This run uses the ASAP7 PDK with modified .lib files. The gates' delay, capacitance and power values were changed, so the results differ from those of the original ASAP7. The other PDK files (.lef, .gds, wire RC) are unchanged.

**config.mk**
```make
export PLATFORM = asap7
export DESIGN_NAME = control_fsm
export DESIGN_NICKNAME = d
export VERILOG_FILES = /design/src/rtl/control_fsm_pkg.sv /design/src/rtl/control_fsm_ir.sv /design/src/rtl/control_fsm.sv
export SDC_FILE = /design/constraint.sdc
export NUM_CORES = 1
export LEC_CHECK = 0
export ABC_AREA = 1
export BUFFER_PORTS_ARGS = -buffer_cell BUFx2_ASAP7_75t_R
export CORE_ASPECT_RATIO = 0.6
export CORE_UTILIZATION = 55
export CORNER = TC
export CTS_CLUSTER_DIAMETER = 5
export DETAILED_ROUTE_END_ITERATION = 10
export GPL_TIMING_DRIVEN = 0
export HOLD_SLACK_MARGIN = 10.0
export PLACE_DENSITY = 0.87
export SYNTH_ARGS = -nofsm -noshare
export SYNTH_HDL_FRONTEND = slang
export SYNTH_SLANG_ARGS = --single-unit
export TC_NLDM_LIB_FILES = /design/modified/asap7sc7p5t_AO_RVT_TT_nldm_211120.lib /design/modified/asap7sc7p5t_INVBUF_RVT_TT_nldm_220122.lib /design/modified/asap7sc7p5t_OA_RVT_TT_nldm_211120.lib /design/modified/asap7sc7p5t_SIMPLE_RVT_TT_nldm_211120.lib /design/modified/asap7sc7p5t_SEQ_RVT_TT_nldm_220123.lib
```
**constraint.sdc**
```tcl
# times in ps, capacitances in fF
create_clock -name clk -period 553 [get_ports clk]
set_input_delay 27.65 -clock clk [delete_from_list [all_inputs] [get_ports clk]]
set_output_delay 27.65 -clock clk [all_outputs]
set_load 1 [all_outputs]
```
**src/rtl/control_fsm_pkg.sv**
```systemverilog
// Shared state codes and opcode constants for the sequencer and the signal-control unit.
package control_fsm_pkg;

  typedef enum logic [3:0] {
    S_RESET         = 4'd0,
    S_FETCH         = 4'd1,
    S_WAIT_ROM      = 4'd2,
    S_DECODE        = 4'd3,
    S_ULA_OP        = 4'd4,
    S_STORE_ULA_RES = 4'd5,
    S_STORE_REGA    = 4'd6,
    S_HALT          = 4'd7,
    S_IDLE          = 4'd8
  } state_e;

  localparam logic [3:0] OP_ADD = 4'h0;
  localparam logic [3:0] OP_SUB = 4'h1;
  localparam logic [3:0] OP_AND = 4'h2;
  localparam logic [3:0] OP_OR  = 4'h3;
  localparam logic [3:0] OP_XOR = 4'h4;
  localparam logic [3:0] OP_NOT = 4'h5;
  localparam logic [3:0] OP_SHL = 4'h6;
  localparam logic [3:0] OP_SHR = 4'h7;
  localparam logic [3:0] OP_NOP = 4'hE;
  localparam logic [3:0] OP_HLT = 4'hF;

endpackage

```
**src/rtl/control_fsm_ir.sv**
```systemverilog
// Instruction register: captures the ROM word into opcode/operand on load.
module control_ir (
  input  logic       clk,
  input  logic       rst_n,
  input  logic       load,
  input  logic [7:0] instr,
  output logic [3:0] opcode,
  output logic [3:0] operand
);

  logic [3:0] r_opcode;
  logic [3:0] r_operand;

  always_ff @(posedge clk or negedge rst_n) begin
    if (!rst_n) begin
      r_opcode  <= '0;
      r_operand <= '0;
    end else if (load) begin
      r_opcode  <= instr[7:4];
      r_operand <= instr[3:0];
    end
  end

  assign opcode  = r_opcode;
  assign operand = r_operand;

endmodule

```
**src/rtl/control_fsm.sv**
```systemverilog
// Fetch/decode/execute sequencer with retired-instruction counter and halt.
// Optional CTRL_SINGLE_STEP_EN adds the step port and parks in S_IDLE between instructions.
//
// state           | meaning
// S_RESET         | post-reset, moves to fetch
// S_FETCH         | ROM read issued, pc increments once
// S_WAIT_ROM      | wait for rom_valid, capture instruction
// S_DECODE        | dispatch on latched opcode
// S_ULA_OP        | ULA computes
// S_STORE_ULA_RES | ULA result stored
// S_STORE_REGA    | register A written, instruction retires
// S_HALT          | absorbing until reset
// S_IDLE          | single-step park, waits for step
module control_fsm
  import control_fsm_pkg::*;
#(
  parameter int         COUNT_W    = 16,
  parameter logic [3:0] HLT_OPCODE = OP_HLT,
  parameter logic [3:0] NOP_OPCODE = OP_NOP
) (
  input  logic               clk,
  input  logic               rst_n,
`ifdef CTRL_SINGLE_STEP_EN
  input  logic               step,
`endif
  input  logic [7:0]         instr,
  input  logic               rom_valid,
  output logic [3:0]         state,
  output logic [3:0]         opcode,
  output logic [3:0]         operand,
  output logic               halted,
  output logic [COUNT_W-1:0] instr_count
);

`ifdef CTRL_SINGLE_STEP_EN
  localparam state_e NEXT_FETCH = S_IDLE;
`else
  localparam state_e NEXT_FETCH = S_FETCH;
`endif

  state_e             r_state;
  state_e             w_next;
  logic               w_retire;
  logic               w_ir_load;
  logic               r_halted;
  logic [COUNT_W-1:0] r_count;

  assign w_ir_load = (r_state == S_WAIT_ROM) && rom_valid;

  control_ir u_ir (
    .clk     (clk),
    .rst_n   (rst_n),
    .load    (w_ir_load),
    .instr   (instr),
    .opcode  (opcode),
    .operand (operand)
  );

  always_comb begin
    w_next   = r_state;
    w_retire = 1'b0;
    case (r_state)
      S_RESET:    w_next = S_FETCH;
      S_FETCH:    w_next = S_WAIT_ROM;
      S_WAIT_ROM: if (rom_valid) w_next = S_DECODE;
      S_DECODE: begin
        w_retire = (opcode == HLT_OPCODE) || (opcode == NOP_OPCODE);
        if (opcode == HLT_OPCODE)      w_next = S_HALT;
        else if (opcode == NOP_OPCODE) w_next = NEXT_FETCH;
        else                           w_next = S_ULA_OP;
      end
      S_ULA_OP:        w_next = S_STORE_ULA_RES;
      S_STORE_ULA_RES: w_next = S_STORE_REGA;
      S_STORE_REGA: begin
        w_next   = NEXT_FETCH;
        w_retire = 1'b1;
      end
      S_HALT: w_next = S_HALT;
`ifdef CTRL_SINGLE_STEP_EN
      S_IDLE: if (step) w_next = S_FETCH;
`endif
      // Illegal codes, and S_IDLE when single-step is compiled out, recover via reset state.
      default: w_next = S_RESET;
    endcase
  end

  always_ff @(posedge clk or negedge rst_n) begin
    if (!rst_n) begin
      r_state  <= S_RESET;
      r_halted <= 1'b0;
      r_count  <= '0;
    end else begin
      r_state  <= w_next;
      r_halted <= (w_next == S_HALT);
      if (w_retire) r_count <= r_count + COUNT_W'(1);
    end
  end

  assign state       = r_state;
  assign halted      = r_halted;
  assign instr_count = r_count;

endmodule

```
**asap7_excerpts/config.mk**
```make
# Excerpt of asap7/config.mk
# The design's config.mk overrides what is set with ?=.
export DONT_USE_CELLS          = *x1p*_ASAP7* *xp*_ASAP7*
export DONT_USE_CELLS          += SDF* ICG*
export IO_PLACER_H             ?= M4
export IO_PLACER_V             ?= M5
export MIN_ROUTING_LAYER       ?= M2
export MIN_CLK_ROUTING_LAYER   ?= M4
export MAX_ROUTING_LAYER       ?= M7
```
**asap7_excerpts/tech.lef**
```lef
# Excerpt of asap7/lef/asap7_tech_1x_201209.lef
LAYER M1
  TYPE ROUTING ;
  DIRECTION VERTICAL ;
  PITCH 0.036 ;
  WIDTH 0.018 ;
END M1
LAYER M2
  TYPE ROUTING ;
  DIRECTION HORIZONTAL ;
  WIDTH 0.018 ;
  PITCH 0.045 0.036 ;
END M2
LAYER M3
  TYPE ROUTING ;
  DIRECTION VERTICAL ;
  PITCH 0.036 ;
  WIDTH 0.018 ;
END M3
LAYER M4
  TYPE ROUTING ;
  DIRECTION HORIZONTAL ;
  PITCH 0.048 ;
  WIDTH 0.024 ;
END M4
LAYER M5
  TYPE ROUTING ;
  DIRECTION VERTICAL ;
  PITCH 0.048 ;
  WIDTH 0.024 ;
END M5
LAYER M6
  TYPE ROUTING ;
  DIRECTION HORIZONTAL ;
  PITCH 0.064 ;
  WIDTH 0.032 ;
END M6
LAYER M7
  TYPE ROUTING ;
  DIRECTION VERTICAL ;
  PITCH 0.064 ;
  WIDTH 0.032 ;
  TYPE ROUTING ;
  DIRECTION VERTICAL ;
END M7
# Excerpt of asap7/lef/asap7sc7p5t_28_R_1x_220121a.lef
SITE asap7sc7p5t
  CLASS CORE ;
  SIZE 0.054 BY 0.270 ;
END asap7sc7p5t
```
**asap7_excerpts/setRC.tcl**
```tcl
# Excerpt of asap7/setRC.tcl
# kohm/um and fF/um, for estimates until the routed wires are extracted.
set_layer_rc -layer M2 -resistance 4.62311E-02 -capacitance 1.84542E-01
set_layer_rc -layer M3 -resistance 3.63251E-02 -capacitance 1.53955E-01
set_layer_rc -layer M4 -resistance 2.03083E-02 -capacitance 1.89434E-01
set_layer_rc -layer M5 -resistance 1.93005E-02 -capacitance 1.71593E-01
set_layer_rc -layer M6 -resistance 1.18619E-02 -capacitance 1.76146E-01
set_layer_rc -layer M7 -resistance 1.25311E-02 -capacitance 1.47030E-01
set_wire_rc -signal -resistance 3.23151E-02 -capacitance 1.73323E-01
set_wire_rc -clock -resistance 5.13971E-02 -capacitance 1.44549E-01
```
**asap7_excerpts/modified/cells.lib**
```liberty
/* modified .lib (not the original values) */
/* Excerpt of the modified library that the flow read. Cells: for some kinds of gate, the type with
   the most instances after synthesis of the first run. It also covers part of the worst setup path
   after layout of the first run. Delay tables are given for some arcs of that path, cut to the rows
   and columns near its slews and loads. Of an arc's conditions, only those that set its delay on
   the path are kept. Further tables are examples, with their first few index points only. All files
   have the units and conditions of the first. Everything else is left out. */
/* /design/modified/asap7sc7p5t_AO_RVT_TT_nldm_211120.lib (modified) */
library (asap7sc7p5t_AO_RVT_TT_nldm_211120) {
  delay_model : table_lookup;
  capacitive_load_unit (1,ff);
  leakage_power_unit : "1pW";
  time_unit : "1ps";
  voltage_unit : "1V";
  input_threshold_pct_fall : 50;
  input_threshold_pct_rise : 50;
  nom_voltage : 0.7;
  output_threshold_pct_fall : 50;
  output_threshold_pct_rise : 50;
  slew_lower_threshold_pct_fall : 10;
  slew_lower_threshold_pct_rise : 10;
  slew_upper_threshold_pct_fall : 90;
  slew_upper_threshold_pct_rise : 90;
  lu_table_template (delay_template_7x7_x1) {
    variable_1 : input_net_transition;
    variable_2 : total_output_net_capacitance;
  }
  cell (AOI22x1_ASAP7_75t_R) {
    area : 0.1458;
    leakage_power () {
      value : 132.257;
    }
    pin (Y) {
      direction : output;
      function : "(!A1 * !B1) + (!A1 * !B2) + (!A2 * !B1) + (!A2 * !B2)";
      max_capacitance : 46.08;
      timing () {
        related_pin : "A1";
        timing_sense : negative_unate;
        timing_type : combinational;
        cell_rise (delay_template_7x7_x1) {
          index_1 ("5, 10");
          index_2 ("0.72, 1.44");
          values ( \
            "14.4134, 17.9012", \
            "16.2952, 19.6982" \
          );
        }
      }
    }
    pin (A1) {
      direction : input;
      capacitance : 0.889138;
    }
    pin (A2) {
      direction : input;
      capacitance : 1.00054;
    }
    pin (B1) {
      direction : input;
      capacitance : 0.811288;
    }
    pin (B2) {
      direction : input;
      capacitance : 0.930721;
    }
  }
}
/* /design/modified/asap7sc7p5t_INVBUF_RVT_TT_nldm_220122.lib (modified) */
library (asap7sc7p5t_INVBUF_RVT_TT_nldm_211120) {
  lu_table_template (delay_template_7x7_x1) {
    variable_1 : input_net_transition;
    variable_2 : total_output_net_capacitance;
  }
  cell (BUFx6f_ASAP7_75t_R) {
    area : 0.1458;
    leakage_power () {
      value : 257.841;
    }
    pin (Y) {
      direction : output;
      function : "A";
      max_capacitance : 184.32;
      timing () {
        related_pin : "A";
        timing_sense : positive_unate;
        timing_type : combinational;
        cell_fall (delay_template_7x7_x1) {
          index_1 ("5, 10, 20");
          index_2 ("2.88, 5.76, 11.52");
          values ( \
            "19.6612, 22.4493, 27.1115", \
            "21.9304, 24.7209, 29.3925", \
            "26.3629, 29.1138, 33.7859" \
          );
        }
      }
    }
    pin (A) {
      direction : input;
      capacitance : 1.2149;
    }
  }
  cell (INVx1_ASAP7_75t_R) {
    area : 0.04374;
    leakage_power () {
      value : 30.6953;
    }
    pin (Y) {
      direction : output;
      function : "!A";
      max_capacitance : 46.08;
    }
    pin (A) {
      direction : input;
      capacitance : 0.607529;
    }
  }
  cell (INVx4_ASAP7_75t_R) {
    area : 0.08748;
    pin (Y) {
      direction : output;
      function : "!A";
      max_capacitance : 184.32;
      timing () {
        related_pin : "A";
        timing_sense : negative_unate;
        timing_type : combinational;
        cell_rise (delay_template_7x7_x1) {
          index_1 ("20, 40");
          index_2 ("2.88, 5.76, 11.52");
          values ( \
            "13.7042, 18.388, 25.7839", \
            "18.4058, 24.854, 34.4752" \
          );
        }
      }
    }
    pin (A) {
      direction : input;
      capacitance : 2.28972;
    }
  }
}
/* /design/modified/asap7sc7p5t_OA_RVT_TT_nldm_211120.lib (modified) */
library (asap7sc7p5t_OA_RVT_TT_nldm_211120) {
  lu_table_template (delay_template_7x7_x1) {
    variable_1 : input_net_transition;
    variable_2 : total_output_net_capacitance;
  }
  cell (OA21x2_ASAP7_75t_R) {
    area : 0.10206;
    leakage_power () {
      value : 117.363;
    }
    pin (Y) {
      direction : output;
      function : "(A1 * B) + (A2 * B)";
      max_capacitance : 92.16;
      timing () {
        related_pin : "B";
        timing_sense : positive_unate;
        timing_type : combinational;
        when : "(A1 * !A2)";
        cell_rise (delay_template_7x7_x1) {
          index_1 ("10, 20");
          index_2 ("1.44, 2.88");
          values ( \
            "27.3029, 31.6773", \
            "30.0266, 34.394" \
          );
        }
      }
    }
    pin (A1) {
      direction : input;
      capacitance : 0.532497;
    }
    pin (A2) {
      direction : input;
      capacitance : 0.561495;
    }
    pin (B) {
      direction : input;
      capacitance : 0.549748;
    }
  }
}
/* /design/modified/asap7sc7p5t_SIMPLE_RVT_TT_nldm_211120.lib (modified) */
library (asap7sc7p5t_SIMPLE_RVT_TT_nldm_211120) {
  lu_table_template (delay_template_7x7_x1) {
    variable_1 : input_net_transition;
    variable_2 : total_output_net_capacitance;
  }
  power_lut_template (power_template_7x7_x1) {
    variable_1 : input_transition_time;
    variable_2 : total_output_net_capacitance;
  }
  cell (AND3x1_ASAP7_75t_R) {
    area : 0.08748;
    leakage_power () {
      value : 65.494;
    }
    pin (Y) {
      direction : output;
      function : "(A * B * C)";
      max_capacitance : 46.08;
      timing () {
        related_pin : "A";
        timing_sense : positive_unate;
        timing_type : combinational;
        cell_rise (delay_template_7x7_x1) {
          index_1 ("5, 10, 20");
          index_2 ("0.72, 1.44");
          values ( \
            "17.3035, 20.2916", \
            "18.3272, 21.3527", \
            "20.5914, 23.5299" \
          );
        }
      }
    }
    pin (A) {
      direction : input;
      capacitance : 0.619243;
    }
    pin (B) {
      direction : input;
      capacitance : 0.580666;
    }
    pin (C) {
      direction : input;
      capacitance : 0.579904;
    }
  }
  cell (NAND2x1_ASAP7_75t_R) {
    area : 0.08748;
    leakage_power () {
      value : 86.6737;
    }
    pin (Y) {
      direction : output;
      function : "(!A) + (!B)";
      max_capacitance : 46.08;
      timing () {
        related_pin : "B";
        timing_sense : negative_unate;
        timing_type : combinational;
        cell_fall (delay_template_7x7_x1) {
          index_1 ("10, 20, 40");
          index_2 ("1.44, 2.88, 5.76");
          values ( \
            "7.91136, 11.0992, 17.4785", \
            "10.0938, 13.6642, 20.0089", \
            "13.0124, 17.8387, 25.2211" \
          );
        }
      }
      internal_power () {
        related_pin : "B";
        rise_power (power_template_7x7_x1) {
          index_1 ("5, 10");
          index_2 ("0.72, 1.44");
          values ( \
            "0.162872, 0.169351", \
            "0.156464, 0.16154" \
          );
        }
      }
    }
    pin (A) {
      direction : input;
      capacitance : 0.990183;
    }
    pin (B) {
      direction : input;
      capacitance : 0.990331;
    }
  }
  cell (NOR2x1_ASAP7_75t_R) {
    area : 0.08748;
    leakage_power () {
      value : 47.5964;
    }
    pin (Y) {
      direction : output;
      function : "(!A * !B)";
      max_capacitance : 46.08;
      timing () {
        related_pin : "A";
        timing_sense : negative_unate;
        timing_type : combinational;
        cell_rise (delay_template_7x7_x1) {
          index_1 ("5, 10");
          index_2 ("0.72, 1.44, 2.88");
          values ( \
            "10.2557, 13.356, 19.4637", \
            "11.9173, 15.042, 21.1814" \
          );
        }
      }
    }
    pin (A) {
      direction : input;
      capacitance : 1.05143;
    }
    pin (B) {
      direction : input;
      capacitance : 1.06804;
    }
  }
  cell (OR3x1_ASAP7_75t_R) {
    area : 0.08748;
    leakage_power () {
      value : 56.3083;
    }
    pin (Y) {
      direction : output;
      function : "(A) + (B) + (C)";
      max_capacitance : 46.08;
      timing () {
        related_pin : "A";
        timing_sense : positive_unate;
        timing_type : combinational;
        cell_fall (delay_template_7x7_x1) {
          index_1 ("20, 40");
          index_2 ("0.72, 1.44");
          values ( \
            "22.5385, 25.2646", \
            "26.6974, 29.4851" \
          );
        }
      }
    }
    pin (A) {
      direction : input;
      capacitance : 0.68615;
    }
    pin (B) {
      direction : input;
      capacitance : 0.641552;
    }
    pin (C) {
      direction : input;
      capacitance : 0.641884;
    }
  }
  cell (TIEHIx1_ASAP7_75t_R) {
    area : 0.04374;
    leakage_power () {
      value : 0.675161;
    }
    pin (H) {
      direction : output;
      function : "1";
    }
  }
  cell (XOR2x2_ASAP7_75t_R) {
    area : 0.16038;
    leakage_power () {
      value : 143.577;
    }
    pin (Y) {
      direction : output;
      function : "(A * !B) + (!A * B)";
      max_capacitance : 92.16;
      timing () {
        related_pin : "A";
        timing_sense : positive_unate;
        timing_type : combinational;
        when : "!B";
        cell_rise (delay_template_7x7_x1) {
          index_1 ("5, 10");
          index_2 ("1.44, 2.88");
          values ( \
            "23.9652, 28.0296", \
            "25.2202, 29.2818" \
          );
        }
      }
      internal_power () {
        related_pin : "B";
        when : "!A";
        rise_power (power_template_7x7_x1) {
          index_1 ("5, 10, 20");
          index_2 ("1.44, 2.88");
          values ( \
            "0.186175, 0.191998", \
            "0.183541, 0.189684", \
            "0.18092, 0.186391" \
          );
        }
      }
    }
    pin (A) {
      direction : input;
      capacitance : 1.13263;
    }
    pin (B) {
      direction : input;
      capacitance : 1.1956;
    }
  }
}
/* /design/modified/asap7sc7p5t_SEQ_RVT_TT_nldm_220123.lib (modified) */
library (asap7sc7p5t_SEQ_RVT_TT_nldm_220123) {
  lu_table_template (delay_template_7x7) {
    variable_1 : input_net_transition;
    variable_2 : total_output_net_capacitance;
  }
  power_lut_template (passive_power_template_7x1) {
    variable_1 : input_transition_time;
  }
  cell (DFFASRHQNx1_ASAP7_75t_R) {
    area : 0.37908;
    leakage_power () {
      value : 207.76;
    }
    pin (QN) {
      direction : output;
      function : "IQN";
      max_capacitance : 46.08;
      timing () {
        related_pin : "CLK";
        timing_sense : non_unate;
        timing_type : rising_edge;
        cell_fall (delay_template_7x7) {
          index_1 ("40, 80");
          index_2 ("1.44, 2.88, 5.76");
          values ( \
            "76.4589, 86.551, 101.464", \
            "85.5811, 95.6761, 110.594" \
          );
        }
      }
    }
    pin (CLK) {
      direction : input;
      capacitance : 0.536963;
      internal_power () {
        when : "(!D * !RESETN * !SETN * !QN)";
        rise_power (passive_power_template_7x1) {
          index_1 ("5, 10, 20");
          values ( \
            "0.336438, 0.332776, 0.326627" \
          );
        }
      }
    }
    pin (D) {
      direction : input;
      capacitance : 0.651548;
    }
    pin (RESETN) {
      direction : input;
      capacitance : 0.858156;
    }
    pin (SETN) {
      direction : input;
      capacitance : 1.25216;
    }
    ff (IQN,IQNN) {
      clear : "!SETN";
      clocked_on : "CLK";
      next_state : "!D";
      preset : "!RESETN";
    }
  }
}
```
# results with the modified .lib
* Use of the excerpt's cells after synthesis of the first run
** Instances and area
- DFFASRHQNx1 :: number 28, total area 10.614 µm²
- INVx1 :: number 27, total area 1.181 µm²
- NAND2x1 :: number 21, total area 1.837 µm²
- OA21x2 :: number 11, total area 1.123 µm²
- AND3x1 :: number 9, total area 0.787 µm²
- XOR2x2 :: number 8, total area 1.283 µm²
- NOR2x1 :: number 6, total area 0.525 µm²
- OR3x1 :: number 4, total area 0.350 µm²
- BUFx6f :: number 3, total area 0.437 µm²
- AOI22x1 :: number 1, total area 0.146 µm²
- INVx4 :: number 1, total area 0.087 µm²
- TIEHIx1 :: number 1, total area 0.044 µm²
- types not in the excerpt (13) :: number 27, total area 3.426 µm²
- all cells :: number 147, total area 21.841 µm²

* Cell delays on the worst setup path of the routed design of the first run
With extracted wires. A load is pins plus wire; the timer also models wire resistance, so a delay can differ from the table's value at that load.
** Launch
- Path kind :: reg2reg
- Clock arrival at the launching flip-flop :: 65.2 ps
** Arc by arc
- DFFASRHQNx1 :: pins CLK to QN, edges rise to fall, wire delay to the input 0.0 ps, slew at the input 57.0 ps, output load 2.32 fF, cell delay 86.4 ps
- INVx4 :: pins A to Y, edges fall to rise, wire delay to the input 0.2 ps, slew at the input 38.6 ps, output load 9.23 fF, cell delay 29.6 ps
- NAND2x1 :: pins B to Y, edges rise to fall, wire delay to the input 0.7 ps, slew at the input 38.2 ps, output load 3.30 fF, cell delay 18.4 ps
- OR3x1 :: pins A to Y, edges fall to fall, wire delay to the input 0.1 ps, slew at the input 25.9 ps, output load 1.37 fF, cell delay 26.2 ps
- BUFx6f :: pins A to Y, edges fall to fall, wire delay to the input 0.1 ps, slew at the input 12.6 ps, output load 8.51 fF, cell delay 27.5 ps
- BUFx3 :: pins A to Y, edges fall to fall, wire delay to the input 1.4 ps, slew at the input 19.5 ps, output load 8.25 fF, cell delay 37.3 ps
- NAND2x1 :: pins B to Y, edges fall to rise, wire delay to the input 1.7 ps, slew at the input 30.6 ps, output load 0.70 fF, cell delay 12.0 ps
- OA21x2 :: pins B to Y, edges rise to rise, wire delay to the input 0.1 ps, slew at the input 14.7 ps, output load 0.72 fF, cell delay 26.4 ps
** End of the path
- Arrival time :: 333.2 ps
- Data required time :: 604.1 ps
- Setup slack :: 270.9 ps

# results with the modified .lib
==> metrics, run 1 <==
Fmax 3.545 GHz; Comb pwr share 0.467; Pins Over Slew Limit 0; outcome completed; Sw Share 0.3720; WL/cell roughly 1.4 um; most common cell after layout, fill and taps aside BUFx2; H-Tree Depth 1; Final Hold Viols 0; Skew-Pair Late Insertion Delay ~68 ps; GRT Util Overall 0.07082; TritonCTS clock tree built; total setup buffers inserted after CTS 0; ANT cells 0; crit path max fanout 10; worst-case reg-to-reg path depth 7; switching power about 0.000095 W; wl on M2 between 100 and 150 um; I/O pin cnt 40; Max Cap Viol 0; Clock power frac 0.097; RSZ-0062 raised after global routing false; Syn Inst Count 147; grt total ovfl 0; total power 0.0002558 W; post-route ant nets 0; clock sinks 28; Final Setup Violations 0; CTS resizes 0; Reg clk slew, reported paths 61 ps; P_leak approximately 14 nW; FILL cells approximately 190; Syn Area/Cell roughly 0.15 um^2; Pint about 0.00016 W; Ys Warns 1; Layout area overhead 29.64%; hold bufs inserted after CTS 18; DP Wirelength slightly below 300 um; drt via density approximately 5.6; Required @ worst endpoint about 600 ps; Slew HR 0.4776; final core occ 0.7616; clock buffer depth 2; top layer in use M5; DP Area approximately 27 um^2; slew at the pin closest to its max-slew limit ~170 ps; final WL between 300 and 400 um; synthesized area between 20 and 25 um^2; Die W between 10 and 15 um; worst path arrival time 333 ps; setup TNS 0 ps; critical path startpoint category flip-flop; Seq/Total Area, Yosys 0.4860; DRC violations left 0; Die ar. 69.74 um^2; WS Path Type reg -> reg; multi-input logic area 9.098 um^2; count of unique library cells instantiated by Yosys 25; Clock Skew between 8 and 9 ps; Pwr Density approximately 9000 mW/mm^2; most frequent cells in the layout BUFx2, DFFASRHQNx1, TIEHIx1; drt pass-1 iters 4; first-pass GRT wire length between 600 and 700 um; M4 WL 43 um; register area 10.61 um^2; crit path capture type flip-flop; Flop pwr share 0.437; Core ar. around 37 um^2; Worst Hold Class in -> async; Yosys reg bits 28; initial core utilization 0.5875; vias in the first global route 1,506; Fin Hold WS around 19 ps; Site Rows 17; IO buf count 38; share of cells above drive strength 1 0.3906; vias post-DR about 1,500; Num CTS Buffers 3; DRT iter0 DRCs 8; M3 wire length roughly 190 um; nets around 250; largest net degree at the start of global routing 29; DIE HEIGHT a little under 7 um; RePlAce Congestion approximately 0.54; Finished Cell Area between 20 and 30 um^2; min Tclk post-route approximately 280 ps; peak supply drop around 2.1 mV; root buffer cell BUFx2; crit share post-route 0.5101
==> worst paths after layout <==
kind / from / endpoint / slack (ps)
setup / recovery: state[1]$_DFF_PN0_ / u_ir.operand[1]$_DFFE_PN0P_ / 271
hold / removal: rst_n / u_ir.operand[2]$_DFFE_PN0P_ / 19
setup reg to reg: state[1]$_DFF_PN0_ / u_ir.operand[1]$_DFFE_PN0P_ / 271
hold reg to reg: instr_count[6]$_DFFE_PN0P_ / instr_count[6]$_DFFE_PN0P_ / 64
max in group asynchronous: rst_n / instr_count[13]$_DFFE_PN0P_ / 493
min in group clk: instr[2] / u_ir.operand[2]$_DFFE_PN0P_ / 19
==> per-layer routing <==
layer / vias to the layer above / global-route usage
M1: 585 / -
M2: 779 / 0.1515
M3: 111 / 0.1445
M4: 25 / 0.03029
M5: 0 / 0.02011
M6: 0 / 0
M7: - / 0
==> registers in the layout, summed over array words and instances (netlist names) <==
name,count
instr_count,16
u_ir.opcode,4
u_ir.operand,4
state,3
halted,1
==> worst max-delay path, cell delays in order, from the launching register on <==
cell         delay (ps)
DFFASRHQNx1          86
INVx4                30
NAND2x1              18
OR3x1                26
BUFx6f               28
BUFx3                37
NAND2x1              12
OA21x2               26
==> cell usage after synthesis <==
| library cell | number | share of area |
|---|---|---|
| DFFASRHQNx1 | 28 | 0.49 |
| OA21x2 | 11 | 0.051 |
| INVx1 | 27 | 0.054 |
| INVx6 | 1 | 0.0053 |
| AOI22x1 | 1 | 0.0067 |
| NAND3x1 | 6 | 0.044 |
| OR3x1 | 4 | 0.016 |
| OAI21x1 | 6 | 0.032 |
| INVx4 | 1 | 0.0040 |
| AND3x1 | 9 | 0.036 |
| TIEHIx1 | 1 | 0.0020 |
| AOI21x1 | 1 | 0.0053 |
| NAND3x2 | 1 | 0.013 |
| NOR2x1 | 6 | 0.024 |
| BUFx2 | 1 | 0.0033 |
| TIELOx1 | 1 | 0.0020 |
| INVx2 | 1 | 0.0027 |
| XOR2x1 | 3 | 0.024 |
| NAND2x1 | 21 | 0.084 |
| BUFx6f | 3 | 0.020 |
| OR2x2 | 1 | 0.0040 |
| BUFx3 | 1 | 0.0040 |
| XOR2x2 | 8 | 0.059 |
| AND4x1 | 1 | 0.0047 |
| AND2x2 | 3 | 0.012 |
==> cell families after synthesis <==
group	synth area share
AOI/OAI and AO/OA	0.09546
other	0.004005
DFF	0.4860
xor gates and xnor gates	0.08278
buffers and inverters	0.09346
and+or+nand+nor	0.2383
==> final cells by class <==
| type | count | area share |
|---|---|---|
| sequential | 28 | 0.3749 |
| tie | 29 | 0.04480 |
| multi-input combinational | 82 | 0.3213 |
| tap | 34 | 0.03502 |
| timing repair buffer | 56 | 0.1442 |
| inverter | 30 | 0.05098 |
| buffer | 5 | 0.02111 |
| clock buffer | 3 | 0.007724 |
==> per-stage QoR <==
step,setup WS (ps),cells
global placement,280.2,246
floorplan,292.8,174
CTS,272.2,267
finish,270.9,267
detailed placement,276.5,246
global route,264.0,267
==> power groups by stage <==
stage               sequential (W)  combinational, W   clock, W
floorplan                 0.000112         0.0000868          0
finish                    0.000112          0.000119  0.0000247
global placement          0.000113          0.000115          0
detailed placement        0.000114          0.000117          0
global route              0.000113          0.000125  0.0000260
CTS                       0.000111          0.000120  0.0000251
(Power assumes the default switching activity.)
==> run 2: changes to the inputs <==
--- a/config.mk
+++ b/config.mk
@@ -5,16 +5,16 @@
 export SDC_FILE = /design/constraint.sdc
 export NUM_CORES = 1
 export LEC_CHECK = 0
-export ABC_AREA = 1
+export ABC_AREA = 0
 export BUFFER_PORTS_ARGS = -buffer_cell BUFx2_ASAP7_75t_R
 export CORE_ASPECT_RATIO = 0.6
-export CORE_UTILIZATION = 55
+export CORE_UTILIZATION = 48
 export CORNER = TC
 export CTS_CLUSTER_DIAMETER = 5
 export DETAILED_ROUTE_END_ITERATION = 10
 export GPL_TIMING_DRIVEN = 0
 export HOLD_SLACK_MARGIN = 10.0
-export PLACE_DENSITY = 0.87
+export PLACE_DENSITY = 0.82
 export SYNTH_ARGS = -nofsm -noshare
 export SYNTH_HDL_FRONTEND = slang
 export SYNTH_SLANG_ARGS = --single-unit
==> constraint.sdc (replaced) <==
# times in ps, capacitances in fF
create_clock -name clk -period 230 [get_ports clk]
set_input_delay 11.5 -clock clk [delete_from_list [all_inputs] [get_ports clk]]
set_output_delay 11.5 -clock clk [all_outputs]
set_load 1 [all_outputs]
# results with the modified .lib
==> metrics, run 2 <==
crit path capture type flip-flop (unchanged); Core ar. 40.42 um^2 (was 37.18 um^2); Seq/Total Area, Yosys 0.5291 (was 0.4860); min Tclk post-route 300.8 ps (was 282.1 ps); Slew HR 0.4877 (was 0.4776); DP Wirelength 268.3 um (was 295.1 um); TritonCTS clock tree built (unchanged); Max Cap Viol 0 (unchanged); first-pass GRT wire length 796 um (was 648 um); GRT Util Overall 0.08755 (was 0.07082); nets 284 (was 246); Fmax 3.324 GHz (was 3.545 GHz); max FFs per register 16 (unchanged); synthesized area 20.06 um^2 (was 21.84 um^2); Site Rows 18 (was 17); biggest area consumer among synthesized cells DFFASRHQNx1 (unchanged); peak supply drop 9.030 mV (was 2.101 mV); WL/cell 1.955 um (was 1.419 um); RePlAce Congestion 0.5089 (was 0.5361); clock sinks 28 (unchanged); Syn Inst Count 132 (was 147); count of unique library cells instantiated by Yosys 25 (unchanged); critical path startpoint category flip-flop (unchanged); Clock Skew 10.46 ps (was 8.359 ps); grt total ovfl 0 (unchanged); Yosys reg bits 28 (unchanged); RR Startpoint state[2]$_DFF_PN0_ (was state[1]$_DFF_PN0_); final WL 602 um (was 379 um); Pins Over Slew Limit 0 (unchanged); most frequent cells in the layout BUFx2, BUFx3, DFFASRHQNx1, TIEHIx1, INVx1 (was BUFx2, DFFASRHQNx1, TIEHIx1); violated checks negative setup slack; min-delay src instr[6]; drt via density 6.016 (was 5.618); Reg clk slew, reported paths 68 ps (was 61 ps); total power 0.0007710 W (was 0.0002558 W); area fraction of the dominant cell type after synthesis 0.5291 (was 0.4860); Die ar. 72.50 um^2 (was 69.74 um^2); P_leak 18.99 nW (was 13.51 nW); ANT cells 0 (unchanged); Worst Hold Class in -> reg (was in -> async); Pwr Density 23,560 mW/mm^2 (was 9035 mW/mm^2); CP startpoint state[2]$_DFF_PN0_ (was state[1]$_DFF_PN0_); vias post-DR 1,853 (was 1,500); DRT iter0 DRCs 18 (was 8); vias in the first global route 1,675 (was 1,506); slew at the pin closest to its max-slew limit 163.9 ps (was 167.2 ps); Final Setup Violations 33 (was 0); largest net degree at the start of global routing 29 (unchanged); pre-CTS setup slack -60.54 ps (was 276.5 ps); Ys Warns 1 (unchanged); DRC violations left 0 (unchanged); drt pass-1 iters 2 (was 4); Num CTS Buffers 3 (unchanged); H-Tree Depth 1 (unchanged); worst-case reg-to-reg path depth 7 (unchanged); Final Hold Viols 0 (unchanged); Layout area overhead 63.08% (was 29.64%); crit share post-route 1.308 (was 0.5101); Required @ worst endpoint 285 ps (was 604 ps); crit path max fanout 5 (was 10); ys flop type DFFASRHQNx1 (unchanged); DIE HEIGHT 7.008 um (was 6.881 um); Skew-Pair Late Insertion Delay 72 ps (was 68 ps); I/O pin cnt 40 (unchanged); setup ws final -70.80 ps (was 270.9 ps); Synth area leaders DFFASRHQNx1, XNOR2x2, INVx1 (was DFFASRHQNx1, NAND2x1, XOR2x2); share of flip-flops with an asynchronous set or reset 1.000 (unchanged); IO buf count 38 (unchanged); most frequent cell after synthesis DFFASRHQNx1 (unchanged); post-route ant nets 0 (unchanged); outcome complete, but fails checks (was completed); initial core utilization 0.4964 (was 0.5875); clock buffer depth 2 (unchanged); Synth top cells by count DFFASRHQNx1, INVx1, NOR2x1, XNOR2x2, AO21x1 (was DFFASRHQNx1, INVx1, NAND2x1, OA21x2, AND3x1); share of cells above drive strength 1 0.5919 (was 0.3906); root buffer cell BUFx2 (unchanged); Syn Area/Cell 0.1520 um^2 (was 0.1486 um^2); WS Path Type reg -> reg (unchanged); Worst Hold Depth 5; RSZ-0062 raised after global routing true (was false); most common cell after layout, fill and taps aside BUFx2 (unchanged); Die W 10.35 um (was 10.14 um); worst path arrival time 355 ps (was 333 ps)
## run 2: cell count changes after synthesis, moves of 8 or more
cell     before  now
NAND2x1      21    0
AO21x1        0   10
XOR2x2        8    0
XNOR2x2       0   12
AND3x1        9    1
OA21x2       11    3
## run 2: area by class of cell
type	count	area, um^2
Buffer	5	0.7727
Clock buffer	4	0.3353
Fill cell	151	7.698
Inverter	30	1.633
Multi-Input combinational cell	67	7.698
Sequential cell	28	10.61
Tap cell	36	1.050
Tie cell	29	1.268
Timing Repair Buffer	109	9.346
## run 2: logic make-up after synthesis
kind of cell	share of synthesized area
AND/OR/NAND/NOR	0.1686
flip-flops	0.5291
other	0.004360
AO/OA/AOI/OAI	0.07703
buffers and inverters	0.09884
XOR/XNOR	0.1221
## run 2: worst max-delay path: stages (launching register included)
cell and delay, ps:
DFFASRHQNx1 83, BUFx3 34, INVx4 10, OR4x1 28, AO21x2 39, BUFx6f 32, OR3x1 26, XNOR2x2 32
## run 2: metrics by stage
| step | hold slack, ps | cells | TNS [ps] | cell area (um^2) | util |
|---|---|---|---|---|---|
| floorplan | -11.99 | 159 | -590.3 | 21.45 | - |
| global placement | 42.69 | 233 | -802.7 | 25.27 | 0.6252 |
| detailed placement | 43.05 | 233 | -848.4 | 25.27 | 0.6252 |
| CTS | 19.89 | 291 | -1045 | 30.40 | 0.7522 |
| global route | 18.77 | 308 | -1565 | 32.72 | 0.8095 |
| finish | 19.43 | 308 | -1425 | 32.72 | 0.8095 |
## run 2: final timing paths
kind	endpoint	slack, ps
worst max-delay path	instr_count[10]$_DFFE_PN0P_	-71
worst min-delay path	u_ir.opcode[2]$_DFFE_PN0P_	19
worst max register to register	instr_count[10]$_DFFE_PN0P_	-71
worst min register to register	instr_count[14]$_DFFE_PN0P_	81
max in group asynchronous	instr_count[1]$_DFFE_PN0P_	170
min in group asynchronous	instr_count[8]$_DFFE_PN0P_	21
## run 2: per-layer routing
layer	GRT usage	up-vias	share of wire	wire, um
M4	0.02523	42	0.12	74
M5	0.03514	0	0.071	43
M7	0	-	0	0
M3	0.1923	174	0.50	301
M6	0	0	0	0
M2	0.1759	981	0.30	183
M1	-	656	-	-
## run 2: power by group
group | total (W) | switching, W | leakage, nW | internal [W]
combinational | 0.000438 | 0.000175 | 15.5 | 0.000262
sequential | 0.000260 | 0.0000352 | 3.25 | 0.000225
clock | 0.0000727 | 0.0000479 | 0.215 | 0.0000249
total | 0.000771 | 0.000258 | 19.0 | 0.000513
## run 2: what timing repair did
action	CTS	global route
hold buffers	29	0
resized for setup	20	28
hold endpoints to repair	37	0
pin swaps	7	12
setup buffers	23	19
cloned	2	0
endpoints found under the setup margin	34	46
